$ cat config.mk
export PLATFORM = asap7
export DESIGN_NAME = decode_issue_stage_flat
export DESIGN_NICKNAME = d
export VERILOG_FILES = /design/src/rtl/decode_issue_stage_if.sv /design/src/rtl/decode_issue_stage.sv /design/src/flat_wrapper.sv
export SDC_FILE = /design/constraint.sdc
export NUM_CORES = 1
export LEC_CHECK = 0
export BUFFER_PORTS_ARGS = -buffer_cell BUFx4_ASAP7_75t_R
export CORE_MARGIN = 1.5
export CORE_UTILIZATION = 48
export CORNER = BC
export CTS_CLUSTER_DIAMETER = 50
export DETAILED_ROUTE_END_ITERATION = 7
export PLACE_DENSITY = 0.75
export RECOVER_POWER = 50
export SYNTH_ARGS = -nofsm -noshare
export SYNTH_HDL_FRONTEND = slang
export SYNTH_SLANG_ARGS = --single-unit
$ cat constraint.sdc
# times in ps, capacitances in fF
create_clock -name clk -period 430 [get_ports clk]
set_input_delay 64.5 -clock clk [delete_from_list [all_inputs] [get_ports clk]]
set_output_delay 64.5 -clock clk [all_outputs]
set_load 10 [all_outputs]
$ cat src/rtl/decode_issue_stage_if.sv
// Decode/issue stage bus: upstream instruction handshake, downstream
// decoded-instruction handshake, writeback notification and stall counter.
interface decode_issue_stage_if #(
    parameter int BITS_DATA = 32,
    parameter int BITS_ADDR = 3
);
    logic                 in_valid;
    logic [31:0]          in_instr;
    logic                 in_ready;
    logic                 out_valid;
    logic                 out_ready;
    logic [2:0]           out_op;
    logic [BITS_ADDR-1:0] out_rs1;
    logic [BITS_ADDR-1:0] out_rs2;
    logic [BITS_ADDR-1:0] out_rd;
    logic                 out_we;
    logic [BITS_DATA-1:0] out_imm;
    logic                 out_illegal;
    logic                 wb_valid;
    logic [BITS_ADDR-1:0] wb_addr;
    logic [15:0]          stall_cnt;

    modport master (
        output in_valid, in_instr, out_ready, wb_valid, wb_addr,
        input  in_ready, out_valid, out_op, out_rs1, out_rs2,
        input  out_rd, out_we, out_imm, out_illegal, stall_cnt
    );

    modport slave (
        input  in_valid, in_instr, out_ready, wb_valid, wb_addr,
        output in_ready, out_valid, out_op, out_rs1, out_rs2,
        output out_rd, out_we, out_imm, out_illegal, stall_cnt
    );
endinterface

$ cat src/rtl/decode_issue_stage.sv
// Decode/issue stage: decodes one instruction per cycle, tracks pending
// register writes in a scoreboard and stalls on RAW/WAW hazards.
module decode_issue_stage #(
    parameter int BITS_DATA = 32,
    parameter int BITS_ADDR = 3
) (
    input logic clk,
    input logic rst,
    decode_issue_stage_if.slave bus
);
    localparam int NREG = 1 << BITS_ADDR;

    localparam logic [2:0] OP_NOP   = 3'd0;
    localparam logic [2:0] OP_ALUR  = 3'd1;
    localparam logic [2:0] OP_ALUI  = 3'd2;
    localparam logic [2:0] OP_LOAD  = 3'd3;
    localparam logic [2:0] OP_STORE = 3'd4;

    typedef struct packed {
        logic [2:0]           op;
        logic [BITS_ADDR-1:0] rs1;
        logic [BITS_ADDR-1:0] rs2;
        logic [BITS_ADDR-1:0] rd;
        logic                 we;
        logic [BITS_DATA-1:0] imm;
        logic                 illegal;
    } dec_t;

    logic [5:0] opcode;
    logic       isNop;
    logic       isAluR;
    logic       isAluI;
    logic       isLoad;
    logic       isStore;
    logic       unusedBit;

    dec_t dec;
    logic readA;
    logic readB;

    logic [NREG-1:0] pending;
    logic [NREG-1:0] wbMask;
    logic [NREG-1:0] effPend;
    logic [NREG-1:0] pendNext;

    logic hazard;
    logic inReady;
    logic accept;

    dec_t        outQ;
    logic        outValid;
    logic [15:0] stallCnt;

    assign opcode    = bus.in_instr[31:26];
    assign unusedBit = bus.in_instr[16];

    assign isNop   = (opcode == 6'h00);
    assign isAluR  = (opcode == 6'h01);
    assign isAluI  = (opcode == 6'h02);
    assign isLoad  = (opcode == 6'h03);
    assign isStore = (opcode == 6'h04);

    // Register fields pass through raw; readA/readB/we say which matter.
    always_comb begin
        dec         = '0;
        readA       = 1'b0;
        readB       = 1'b0;
        dec.rd      = bus.in_instr[25:23];
        dec.rs1     = bus.in_instr[22:20];
        dec.rs2     = bus.in_instr[19:17];
        dec.imm     = BITS_DATA'($signed(bus.in_instr[15:0]));
        unique case (1'b1)
            isNop: begin
                dec.op = OP_NOP;
            end
            isAluR: begin
                dec.op = OP_ALUR;
                readA  = 1'b1;
                readB  = 1'b1;
                dec.we = 1'b1;
            end
            isAluI: begin
                dec.op = OP_ALUI;
                readA  = 1'b1;
                dec.we = 1'b1;
            end
            isLoad: begin
                dec.op = OP_LOAD;
                readA  = 1'b1;
                dec.we = 1'b1;
            end
            isStore: begin
                dec.op = OP_STORE;
                readA  = 1'b1;
                readB  = 1'b1;
            end
            default: begin
                dec.op      = OP_NOP;
                dec.illegal = 1'b1;
            end
        endcase
    end

    always_comb begin
        wbMask = '0;
        if (bus.wb_valid) begin
            wbMask[bus.wb_addr] = 1'b1;
        end
    end

    // A writeback landing this cycle already releases its register.
    assign effPend = pending & ~wbMask;

    assign hazard = bus.in_valid &
                    ((readA  & effPend[dec.rs1]) |
                     (readB  & effPend[dec.rs2]) |
                     (dec.we & effPend[dec.rd]));

    assign inReady = ~hazard & (~outValid | bus.out_ready);
    assign accept  = bus.in_valid & inReady;

    // Clear-then-set ordering makes a same-register issue win over writeback.
    always_comb begin
        pendNext = effPend;
        if (accept && dec.we) begin
            pendNext[dec.rd] = 1'b1;
        end
    end

    always_ff @(posedge clk) begin
        if (rst) begin
            outQ     <= '0;
            outValid <= 1'b0;
            pending  <= '0;
            stallCnt <= '0;
        end else begin
            pending <= pendNext;
            if (accept) begin
                outQ     <= dec;
                outValid <= 1'b1;
            end else if (bus.out_ready) begin
                outValid <= 1'b0;
            end
            if (hazard && stallCnt != 16'hFFFF) begin
                stallCnt <= stallCnt + 16'd1;
            end
        end
    end

    assign bus.in_ready    = inReady;
    assign bus.out_valid   = outValid;
    assign bus.out_op      = outQ.op;
    assign bus.out_rs1     = outQ.rs1;
    assign bus.out_rs2     = outQ.rs2;
    assign bus.out_rd      = outQ.rd;
    assign bus.out_we      = outQ.we;
    assign bus.out_imm     = outQ.imm;
    assign bus.out_illegal = outQ.illegal;
    assign bus.stall_cnt   = stallCnt;
endmodule
$ cat src/flat_wrapper.sv
// flat-port wrapper written by rule: the top's interface ports become plain ports
module decode_issue_stage_flat 
#(
    parameter int BITS_DATA = 32,
    parameter int BITS_ADDR = 3
)
  (clk, rst, bus_in_valid, bus_in_instr, bus_out_ready, bus_wb_valid, bus_wb_addr, bus_in_ready, bus_out_valid, bus_out_op, bus_out_rs1, bus_out_rs2, bus_out_rd, bus_out_we, bus_out_imm, bus_out_illegal, bus_stall_cnt);
  decode_issue_stage_if #(.BITS_DATA(BITS_DATA), .BITS_ADDR(BITS_ADDR)) bus_i ();
  input logic clk;
  input logic rst;
  input wire logic [$bits(bus_i.in_valid)-1:0] bus_in_valid;
  input wire logic [$bits(bus_i.in_instr)-1:0] bus_in_instr;
  input wire logic [$bits(bus_i.out_ready)-1:0] bus_out_ready;
  input wire logic [$bits(bus_i.wb_valid)-1:0] bus_wb_valid;
  input wire logic [$bits(bus_i.wb_addr)-1:0] bus_wb_addr;
  output wire logic [$bits(bus_i.in_ready)-1:0] bus_in_ready;
  output wire logic [$bits(bus_i.out_valid)-1:0] bus_out_valid;
  output wire logic [$bits(bus_i.out_op)-1:0] bus_out_op;
  output wire logic [$bits(bus_i.out_rs1)-1:0] bus_out_rs1;
  output wire logic [$bits(bus_i.out_rs2)-1:0] bus_out_rs2;
  output wire logic [$bits(bus_i.out_rd)-1:0] bus_out_rd;
  output wire logic [$bits(bus_i.out_we)-1:0] bus_out_we;
  output wire logic [$bits(bus_i.out_imm)-1:0] bus_out_imm;
  output wire logic [$bits(bus_i.out_illegal)-1:0] bus_out_illegal;
  output wire logic [$bits(bus_i.stall_cnt)-1:0] bus_stall_cnt;
  assign bus_i.in_valid = bus_in_valid;
  assign bus_i.in_instr = bus_in_instr;
  assign bus_i.out_ready = bus_out_ready;
  assign bus_i.wb_valid = bus_wb_valid;
  assign bus_i.wb_addr = bus_wb_addr;
  assign bus_in_ready = bus_i.in_ready;
  assign bus_out_valid = bus_i.out_valid;
  assign bus_out_op = bus_i.out_op;
  assign bus_out_rs1 = bus_i.out_rs1;
  assign bus_out_rs2 = bus_i.out_rs2;
  assign bus_out_rd = bus_i.out_rd;
  assign bus_out_we = bus_i.out_we;
  assign bus_out_imm = bus_i.out_imm;
  assign bus_out_illegal = bus_i.out_illegal;
  assign bus_stall_cnt = bus_i.stall_cnt;
  decode_issue_stage #(.BITS_DATA(BITS_DATA), .BITS_ADDR(BITS_ADDR)) u_core (.clk(clk), .rst(rst), .bus(bus_i));
endmodule
==> results.ini, run 1 <==
[drt]
wl_m4_microns=104
dr.pass1.iters=2
m2_length_microns=418
wirelength_microns=1010
wl_m3_microns=442
post_drt_via_cell_ratio=6.74
route.detailed.drc=0
post_drt_wl_per_cell_microns=1.91
ant_nets=0
drt_iter0_markers=95
vias=3559

[placed_design]
portBuffers=102
gp_congestion=0.523
hpwl_microns=780

[cts]
numCtsBuffers=5
clk_pin_slew_ps=40
h-tree-depth=2
cts_resized=0
cts_buffer_depth=2
clkLatencyLatePin_ps=46
ctsHoldBuffers=0
clkSinkCount=55
cts_tree=done
cts_setup_buffers=0
root_buffer=BUFx2

[sta]
timing.setup.tns_ps=0
hold_violations=0
maxSlewHeadroom_pct=43.0
finalCritPeriodShare_pct=82.5
rsz0062_at_grt=false
worst_pin_slew_ps=182
period_needed_ps=355
final.setup_skew_ps=5.99
setup_viol=0
fmax_ghz=2.82
maxSlewViolCount=0

[pwr]
pwr-share-comb_pct=27.9
p_sw_uw=159
switching_share_pct=34.9
ir_drop_mv=2.64
clockPowerShare_pct=26.3
seq_power_share_pct=45.8
power_density_nw_per_um2=8390
power_uw=455
p_int_uw=296
power_leakage_nw=32.6

[floorplanning]
die_w_microns=12.7
core-area_sq_um=91.3
ioPinCount=104
die_y_microns=12.7
fp-row-count=35
die_area_sq_um=161
initial_core_util_pct=49.3

[worst_setup_path]
start_kind=primary input
end_kind=primary output
arrival_ps=290
worstSetupPathType=primary input to primary output
cp_max_fo=11
crit_required_ps=366

[synthesis]
ys_seq_area_share_pct=35.6
synth_area_leader_cell=DFFHQNx1
synth_top_area_share_pct=35.6
synth.area.top_cells=DFFHQNx1 (36%), NAND2x1 (8.7%), OA211x2 (8.0%)
ys_warn_count=1
ys_ff_latch=55
syn_area_per_cell_sq_um=0.117
synth.distinct_cells=30
syn_inst=385
synth_fp_nets=425
syn-cell-area_sq_um=45.0

[grt]
grt_max_degree=42
grt_use_total_pct=7.33
overflow=0
grt_pass1_vias=3254
grt_pass1_wl_microns=1600

[layout]
area_growth_pct=20.5
drive_above_1_share_pct=36.0
final_nets=497
antennaDiodeCount=0

[worst_hold_path]
hold_path_class=primary input to flop

[outcome]
status=finished, final reports clean

[run]
cap_violations=0

worst max-delay path: stages:
cell and delay (ps):
BUFx4 16, OR4x1 34, AO21x1 39, INVx1 22, AO32x1 21, OR4x1 20, AOI21x1 21, OA21x2 23
BUFx4 25
per-stage QoR:
step / hold slack [ps] / cells / util, % / area, sq um / setup WS (ps)
after floorplan: 37.2 / 385 / - / 45.0 / 120
after global placement: 38.4 / 520 / 60.0 / 54.8 / 78.8
after detailed placement: 38.7 / 520 / 60.0 / 54.8 / 76.4
after CTS: 38.5 / 528 / 61.3 / 56.0 / 77.2
after global routing: 36.9 / 528 / 59.4 / 54.3 / 67.8
final: 38.7 / 528 / 59.4 / 54.3 / 75.5
registers in the layout, indices dropped and copies added, names as in the netlist, 3 cells and up:
register / flops
u_core.pending: 8
u_core.bus.out_rs1: 3
u_core.bus.out_imm: 16
u_core.bus.out_rd: 3
u_core.bus.out_op: 3
u_core.bus.stall_cnt: 16
u_core.bus.out_rs2: 3
final timing paths:
kind / cells after the start / slack [ps] / endpoint / from
worst min register to register: 1 / 40 / u_core.bus.stall_cnt[5]$_SDFFE_PP0P_ / u_core.bus.stall_cnt[5]$_SDFFE_PP0P_
worst min-delay path: 3 / 39 / u_core.bus.out_op[0]$_SDFFE_PP0P_ / bus_in_instr[26]
worst max register to register: 8 / 131 / u_core.bus.stall_cnt[13]$_SDFFE_PP0P_ / u_core.bus.stall_cnt[1]$_SDFFE_PP0P_
worst max-delay path: 9 / 75 / bus_in_ready / bus_in_instr[28]
cells in the final DEF, fill, tap and decap left out, drive strengths merged, types with 3 or more instances in the layout:
| cell type | instances |
|---|---|
| OR3 | 13 |
| DFFHQN | 55 |
| OR2 | 6 |
| INV | 75 |
| NOR2 | 13 |
| AOI21 | 18 |
| AND3 | 15 |
| OA21 | 4 |
| NAND2 | 45 |
| BUF | 111 |
| AND5 | 3 |
| AOI211 | 3 |
| OR5 | 5 |
| AND4 | 7 |
| OR4 | 15 |
| AO32 | 4 |
| AO21 | 15 |
| AO31 | 4 |
| AND2 | 3 |
| OA211 | 31 |
cells in the mapped netlist, drive strengths merged:
master	number
OA211	31
AO32	4
OR4	15
NOR2	13
DFFHQN	55
AOI21	18
OA21	4
OR5	5
AND2	3
AND3	15
OR2	6
OA31	1
AO22	1
AO21	15
AO211	1
AOI211	3
INV	74
NAND3	1
OR3	13
OA33	2
AO31	4
AND5	3
AOI221	1
BUF	40
OAI21	1
AO221	2
NAND2	45
OAI22	2
AND4	7
per-layer routing:
| metal | track usage (%) | part of all wire, % | vias up |
|---|---|---|---|
| M1 | - | - | 1434 |
| M2 | 17.7 | 42 | 1846 |
| M3 | 13.6 | 44 | 233 |
| M4 | 2.30 | 10 | 46 |
| M5 | 2.11 | 4.2 | 0 |
| M6 | 0 | 0 | 0 |
| M7 | 0 | 0 | - |
area by class of cell:
cell class	count	area, sq um
fillers	530	37.1
multi-input cells	216	22.8
flip-flops and latches	55	16.0
repair buffers	105	8.95
inverters	74	3.24
well taps	70	2.04
clock buffers	6	0.802
clock inverters	2	0.394
power by group through the flow:
| stage | Sequential, mW | Clock, mW | Combinational [mW] |
|---|---|---|---|
| 2_1_floorplan | 0.215 | 0 | 0.0993 |
| 3_3_place_gp | 0.215 | 0 | 0.135 |
| 3_5_place_dp | 0.215 | 0 | 0.135 |
| 5_1_grt | 0.209 | 0.125 | 0.131 |
| 4_1_cts | 0.208 | 0.121 | 0.136 |
| 6_report | 0.208 | 0.120 | 0.127 |
kinds of logic (layout without fill, tap and decap cells):
logic type / after synthesis / count (layout) / synth area share (%)
flops: 55 / 55 / 35.6
compound gates: 90 / 90 / 24.7
buf+inv: 114 / 187 / 13.7
simple gates: 126 / 126 / 25.9
(Power assumes the default switching activity.)
==> run 2, diff against run 1 <==
- PLACE_DENSITY: 0.75 -> 0.78
- clock period: 430 -> 325 ps (I/O delays scaled with it)
==> run 2 against run 1 <==
  * Hold slack got worse by 19 ps
  * Total power rose by 27%
  * First-iteration DRC count fell by 36%
  * Final cell count rose by 0.76%
  * Register-to-register slack got worse by 100 ps
  * Via count fell by 0.48%
  * Sequential cell count did not move
  * Routed wire length fell by 2.6%
  * Sequential power rose by 33%
  * Largest power group unchanged
==> results.ini, run 2 (synthesis results as in run 1) <==
[outcome]
status=finished, final reports clean

[cts]
numCtsBuffers=5
cts_resized=0
cts_buffer_depth=2
clk_pin_slew_ps=45
ctsHoldBuffers=0
clkLatencyLatePin_ps=46
cts_tree=done
root_buffer=BUFx2
h-tree-depth=2
cts_setup_buffers=0
clkSinkCount=55

[sta]
timing.setup.tns_ps=0
postLayoutSetupSlackWorst_ps=22.1
finalCritPeriodShare_pct=93.2
final.setup_skew_ps=5.72
hold_violations=0
maxSlewViolCount=0
setup_viol=0
period_needed_ps=303
fmax_ghz=3.30
worst_pin_slew_ps=127
maxSlewHeadroom_pct=60.4
worst_hold_slack_ps=20.2
rsz0062_at_grt=false

[layout]
num-fill-cells=522
multi_input_area_sq_um=22.8
final_area_sq_um=54.9
area_growth_pct=22.0
mostFrequentLayoutCell=INVx1
final-seq-area_sq_um=16.0
antennaDiodeCount=0
layout_common_cells=INVx1 (74), BUFx2 (63), DFFHQNx1 (55), NAND2x1 (45), BUFx4 (44)
drive_above_1_share_pct=36.6
final_nets=501

[drt]
post_drt_wl_per_cell_microns=1.84
wl_m3_microns=438
wirelength_microns=981
m2_length_microns=403
ant_nets=0
dr.pass1.iters=4
top_layer=M5
vias=3542
post_drt_via_cell_ratio=6.66
wl_m4_microns=91
route.detailed.drc=0
drt_iter0_markers=61

[floorplanning]
ioPinCount=104
die_y_microns=12.7
initial_core_util_pct=49.3
fp-row-count=35
die_area_sq_um=161
die_w_microns=12.7
core-area_sq_um=91.3

[pwr]
power_uw=577
power_density_nw_per_um2=10500
ir_drop_mv=3.78
power_leakage_nw=33.2

[worst_hold_path]
hold_path_class=primary input to flop
hp-start=bus_in_instr[26]
whs_endpoint=u_core.bus.out_op[0]$_SDFFE_PP0P_
min_path_cells=3

[worst_setup_path]
crit_chain=BUFx4 > INVx1 > OR4x1 > AO32x1 > OA21x2 > OR4x1 > AOI21x1 > OA21x2 > BUFx4
cp_slowest_cell=OR4x1
crit_family=compound AO/OA/AOI/OAI gates
cp_max_fo=6
arrival_ps=254
end_kind=primary output
start_kind=primary input
r2r_setup_slack_ps=28
reg2reg_to=u_core.bus.stall_cnt[13]$_SDFFE_PP0P_
r2r_start=u_core.bus.stall_cnt[1]$_SDFFE_PP0P_
worstSetupPathType=primary input to primary output
crit_required_ps=276
max_stage_delay_ps=36
crit_buf_inv=3
reg2reg_depth=8

[placed_design]
portBuffers=102
hpwl_microns=767
gp_congestion=0.565
place_ws_ps=22.4
post_dp_cell_area_sq_um=55.5

[grt]
grt_use_total_pct=7.13
overflow=0
grt_pass1_wl_microns=1540
grt_pass1_vias=3217
grt_max_degree=58

[run]
cap_violations=0

-- run 2: per-layer routing --
layer | track usage [%] | up-vias
M4 | 2.32 | 51
M3 | 13.4 | 211
M6 | 0 | 0
M1 | - | 1442
M7 | 0 | -
M2 | 16.6 | 1838
M5 | 2.54 | 0
-- run 2: power by group --
| group | internal (mW) | switching, mW |
|---|---|---|
| Sequential | 0.268 | 0.00788 |
| Clock | 0.0331 | 0.0967 |
| Combinational | 0.0587 | 0.112 |
-- run 2: worst reg2reg max path, delay by kind of cell (launching register included) --
family           cells  stage delay (ps)
flip-flops           1               52
AND/OR/NAND/NOR      7              212
AO/OA/AOI/OAI        1               24
-- run 2: stage by stage --
step | instances | utilization, %
floorplan | 385 | -
global placement | 524 | 60.7
detailed placement | 524 | 60.7
CTS | 532 | 61.9
global route | 532 | 60.1
finish | 532 | 60.1
-- run 2: worst max-delay path by stage --
| stage | from | end | slack, ps | depth (start not counted) |
|---|---|---|---|---|
| global placement | bus_wb_addr[2] | u_core.pending[6]$_SDFF_PP0_ | 24 | 10 |
| CTS | bus_wb_addr[2] | bus_in_ready | 22 | 9 |
| detailed placement | bus_wb_addr[2] | u_core.pending[2]$_SDFF_PP0_ | 22 | 10 |
| finish | bus_wb_addr[2] | bus_in_ready | 22 | 9 |
| floorplan | bus_wb_addr[0] | u_core.bus.stall_cnt[10]$_SDFFE_PP0P_ | 43 | 10 |
| global route | bus_wb_addr[2] | bus_in_ready | 17 | 9 |
-- run 2: cell type report --
class | count | area share [%]
flip-flops and latches | 55 | 29.2
inverters | 74 | 5.90
well taps | 70 | 3.72
clock buffers | 5 | 0.664
multi-input cells | 216 | 41.5
clock inverters | 3 | 1.35
repair buffers | 109 | 17.6
==> run 3, diff against run 2 <==
--- a/config.mk
+++ b/config.mk
@@ -7,2 +7,3 @@
 export LEC_CHECK = 0
+export ABC_AREA = 1
 export BUFFER_PORTS_ARGS = -buffer_cell BUFx4_ASAP7_75t_R
@@ -13,4 +14,5 @@
 export DETAILED_ROUTE_END_ITERATION = 7
-export PLACE_DENSITY = 0.78
+export PLACE_DENSITY = 0.77
 export RECOVER_POWER = 50
+export SETUP_SLACK_MARGIN = 30.0
 export SYNTH_ARGS = -nofsm -noshare
--- a/constraint.sdc
+++ b/constraint.sdc
@@ -4,2 +4,2 @@
 set_output_delay 48.75 -clock clk [all_outputs]
-set_load 10 [all_outputs]
+set_load 2 [all_outputs]
==> run 3 against run 2 <==
  * Clock skew is 0.27 ps lower
  * Via count fell by 1.7%
  * Clock power increased by 31%
  * Critical path type is now flop to flop
==> results.ini, run 3 <==
[outcome]
status=finished, final reports clean

[sta]
hold_violations=0
setup_viol=0
period_needed_ps=287
maxSlewViolCount=0
fmax_ghz=3.48
maxSlewHeadroom_pct=52.1
worst_pin_slew_ps=153
timing.setup.tns_ps=0
rsz0062_at_grt=false
finalCritPeriodShare_pct=88.4
final.setup_skew_ps=5.45

[layout]
mostFrequentLayoutCell=BUFx4
final_cells=602
final_nets=567
layout_common_cells=BUFx4 (102), INVx1 (82), NAND2x1 (71), DFFHQNx1 (55), AOI21x1 (48)
drive_above_1_share_pct=31.1
area_growth_pct=26.4
num-fill-cells=573
antennaDiodeCount=0

[synthesis]
syn_area_per_cell_sq_um=0.116
synthArstFlopShare_pct=0
ys_ff_latch=55
synth.distinct_cells=28
synth_area_leader_cell=DFFHQNx1
synth_fp_nets=467
ys_warn_count=1
ys_seq_area_share_pct=32.3
synthTopCellsByCount=INVx1 (80), NAND2x1 (71), DFFHQNx1 (55)
syn-cell-area_sq_um=49.6
synth.area.top_cells=DFFHQNx1 (32%), NAND2x1 (13%), AOI21x1 (11%)
syn_inst=427
yosysMostFrequentCell=INVx1
synth_ff_type=DFFHQNx1
synth_top_area_share_pct=32.3

[cts]
clk_pin_slew_ps=38
clkSinkCount=55
root_buffer=BUFx2
numCtsBuffers=5
cts_buffer_depth=2
clkLatencyLatePin_ps=45
h-tree-depth=2
cts_tree=done

[worst_setup_path]
reg2reg_depth=15
r2r_setup_slack_ps=38
cp_common_cell=NOR2x2
cp_slowest_cell=DFFHQNx1
end_kind=flop
reg2reg_to=u_core.bus.stall_cnt[1]$_SDFFE_PP0P_
start_kind=flop
cp_max_fo=9
max_stage_delay_ps=55
crit_required_ps=360
r2r_start=u_core.bus.stall_cnt[0]$_SDFFE_PP0P_
worstSetupPathType=flop to flop
arrival_ps=322
crit_chain=NOR2x2 > NAND2x2 > NOR2x2 > NAND2x2 > NOR2x2 > NAND2x2 > NOR2x2 > NAND3x2 > NOR2x2 > NAND2x2 > INVx3 > NOR2x2 > BUFx6f > NAND2x1 > AOI21x1

[drt]
ant_nets=0
post_drt_wl_per_cell_microns=1.59
route.detailed.drc=0
post_drt_via_cell_ratio=5.78
drt_iter0_markers=59
dr.pass1.iters=3
wirelength_microns=959
vias=3481

[placed_design]
portBuffers=102
gp_congestion=0.516
hpwl_microns=770
dp_cells=579

[pwr]
p_int_uw=412
seq_power_share_pct=47.4
p_sw_uw=154
ir_drop_mv=4.46
power_density_nw_per_um2=9020
switching_share_pct=27.2
pwr-share-comb_pct=22.6
clockPowerShare_pct=30.0
power_leakage_nw=39.1

[grt]
grt_max_degree=48
grt_pass1_vias=3380
grt_pass1_wl_microns=1570
overflow=0
grt_use_total_pct=6.76

[worst_hold_path]
min_path_cells=3
hold_path_class=primary input to flop
whs_endpoint=u_core.bus.out_imm[4]$_SDFFE_PP0P_
hp-start=bus_in_instr[4]

[floorplanning]
die_area_sq_um=173
core-area_sq_um=101
ioPinCount=104
die_y_microns=13.2
fp-row-count=37
initial_core_util_pct=48.9
die_w_microns=13.2

[run]
cap_violations=0

==> run 3: cell types whose count changed after synthesis, sizes merged, moves of 9 or more <==
cell	change
OA211	-31
NOR2	+43
OR3	-9
AOI21	+30
BUF	-10
NAND2	+31
OR4	-14
OAI21	+25
NAND3	+11
AND3	-10
INV	+11
==> run 3: worst max-delay path, delay by kind of cell (launching register included) <==
| kind | cells | cell delay [ps] |
|---|---|---|
| compound gates | 1 | 8 |
| buf+inv | 2 | 26 |
| simple gates | 12 | 181 |
| flops | 1 | 55 |
==> run 3: worst max path at each step <==
stage                                                       end                                  from  slack [ps]
after global routing       u_core.bus.stall_cnt[1]$_SDFFE_PP0P_  u_core.bus.stall_cnt[0]$_SDFFE_PP0P_          26
after global placement        u_core.bus.out_op[0]$_SDFFE_PP0P_                      bus_in_instr[28]          37
final                      u_core.bus.stall_cnt[1]$_SDFFE_PP0P_  u_core.bus.stall_cnt[0]$_SDFFE_PP0P_          38
after floorplan           u_core.bus.stall_cnt[10]$_SDFFE_PP0P_  u_core.bus.stall_cnt[0]$_SDFFE_PP0P_          49
after detailed placement   u_core.bus.stall_cnt[6]$_SDFFE_PP0P_  u_core.bus.stall_cnt[0]$_SDFFE_PP0P_          34
after CTS                 u_core.bus.stall_cnt[12]$_SDFFE_PP0P_  u_core.bus.stall_cnt[0]$_SDFFE_PP0P_          30
==> run 3: area by class of cell <==
class,count,area (sq um),share of cell area (%)
Clock buffer,8,1.11,1.77
Multi-Input combinational cell,257,27.3,43.5
Tap cell,74,2.16,3.44
Sequential cell,55,16.0,25.6
Timing Repair Buffer,123,12.4,19.7
Inverter,85,3.79,6.05
==> run 3: power by group through the flow <==
| stage | Combinational [mW] | Sequential, mW | Clock, mW |
|---|---|---|---|
| finish | 0.128 | 0.268 | 0.170 |
| global route | 0.135 | 0.269 | 0.179 |
| CTS | 0.128 | 0.268 | 0.172 |
| floorplan | 0.0791 | 0.277 | 0 |
| detailed placement | 0.128 | 0.278 | 0 |
| global placement | 0.127 | 0.278 | 0 |
==> run 3: cell families (layout without fill, tap and decap cells) <==
group	Yosys count	in the layout	synth area share, %
flops	55	55	32.3
buf+inv	115	216	12.7
compound gates	92	92	20.9
xor+xnor	4	4	1.29
simple gates	161	161	32.8
==> run 3: stage by stage <==
step	cell area [sq um]	power, mW	utilization (%)	hold WS, ps	worst slack, ps
6_report	62.7	0.566	61.8	23.2	37.8
3_5_place_dp	60.3	0.405	59.4	46.9	33.8
4_1_cts	61.4	0.568	60.5	22.2	30.3
5_1_grt	62.7	0.582	61.8	18.4	25.9
2_1_floorplan	49.6	0.356	-	44.2	48.7
3_3_place_gp	60.3	0.405	59.4	46.5	36.9
==> run 3: repair_timing <==
| action | in CTS | in global routing |
|---|---|---|
| endpoints found under the hold margin | 0 | 0 |
| gates resized for setup | 0 | 1 |
| setup buffers | 0 | 15 |
| endpoints found under the setup margin | 0 | 15 |
| hold buffers | 0 | 0 |
==> run 3: routing by layer <==
layer	routed length, microns	vias up	share of wire (%)	track usage (%)
M4	74	68	7.7	2.36
M3	458	164	48	13.5
M1	-	1483	-	-
M2	376	1766	39	14.6
M6	0	0	0	0
M5	50	0	5.2	2.43
M7	0	-	0	0
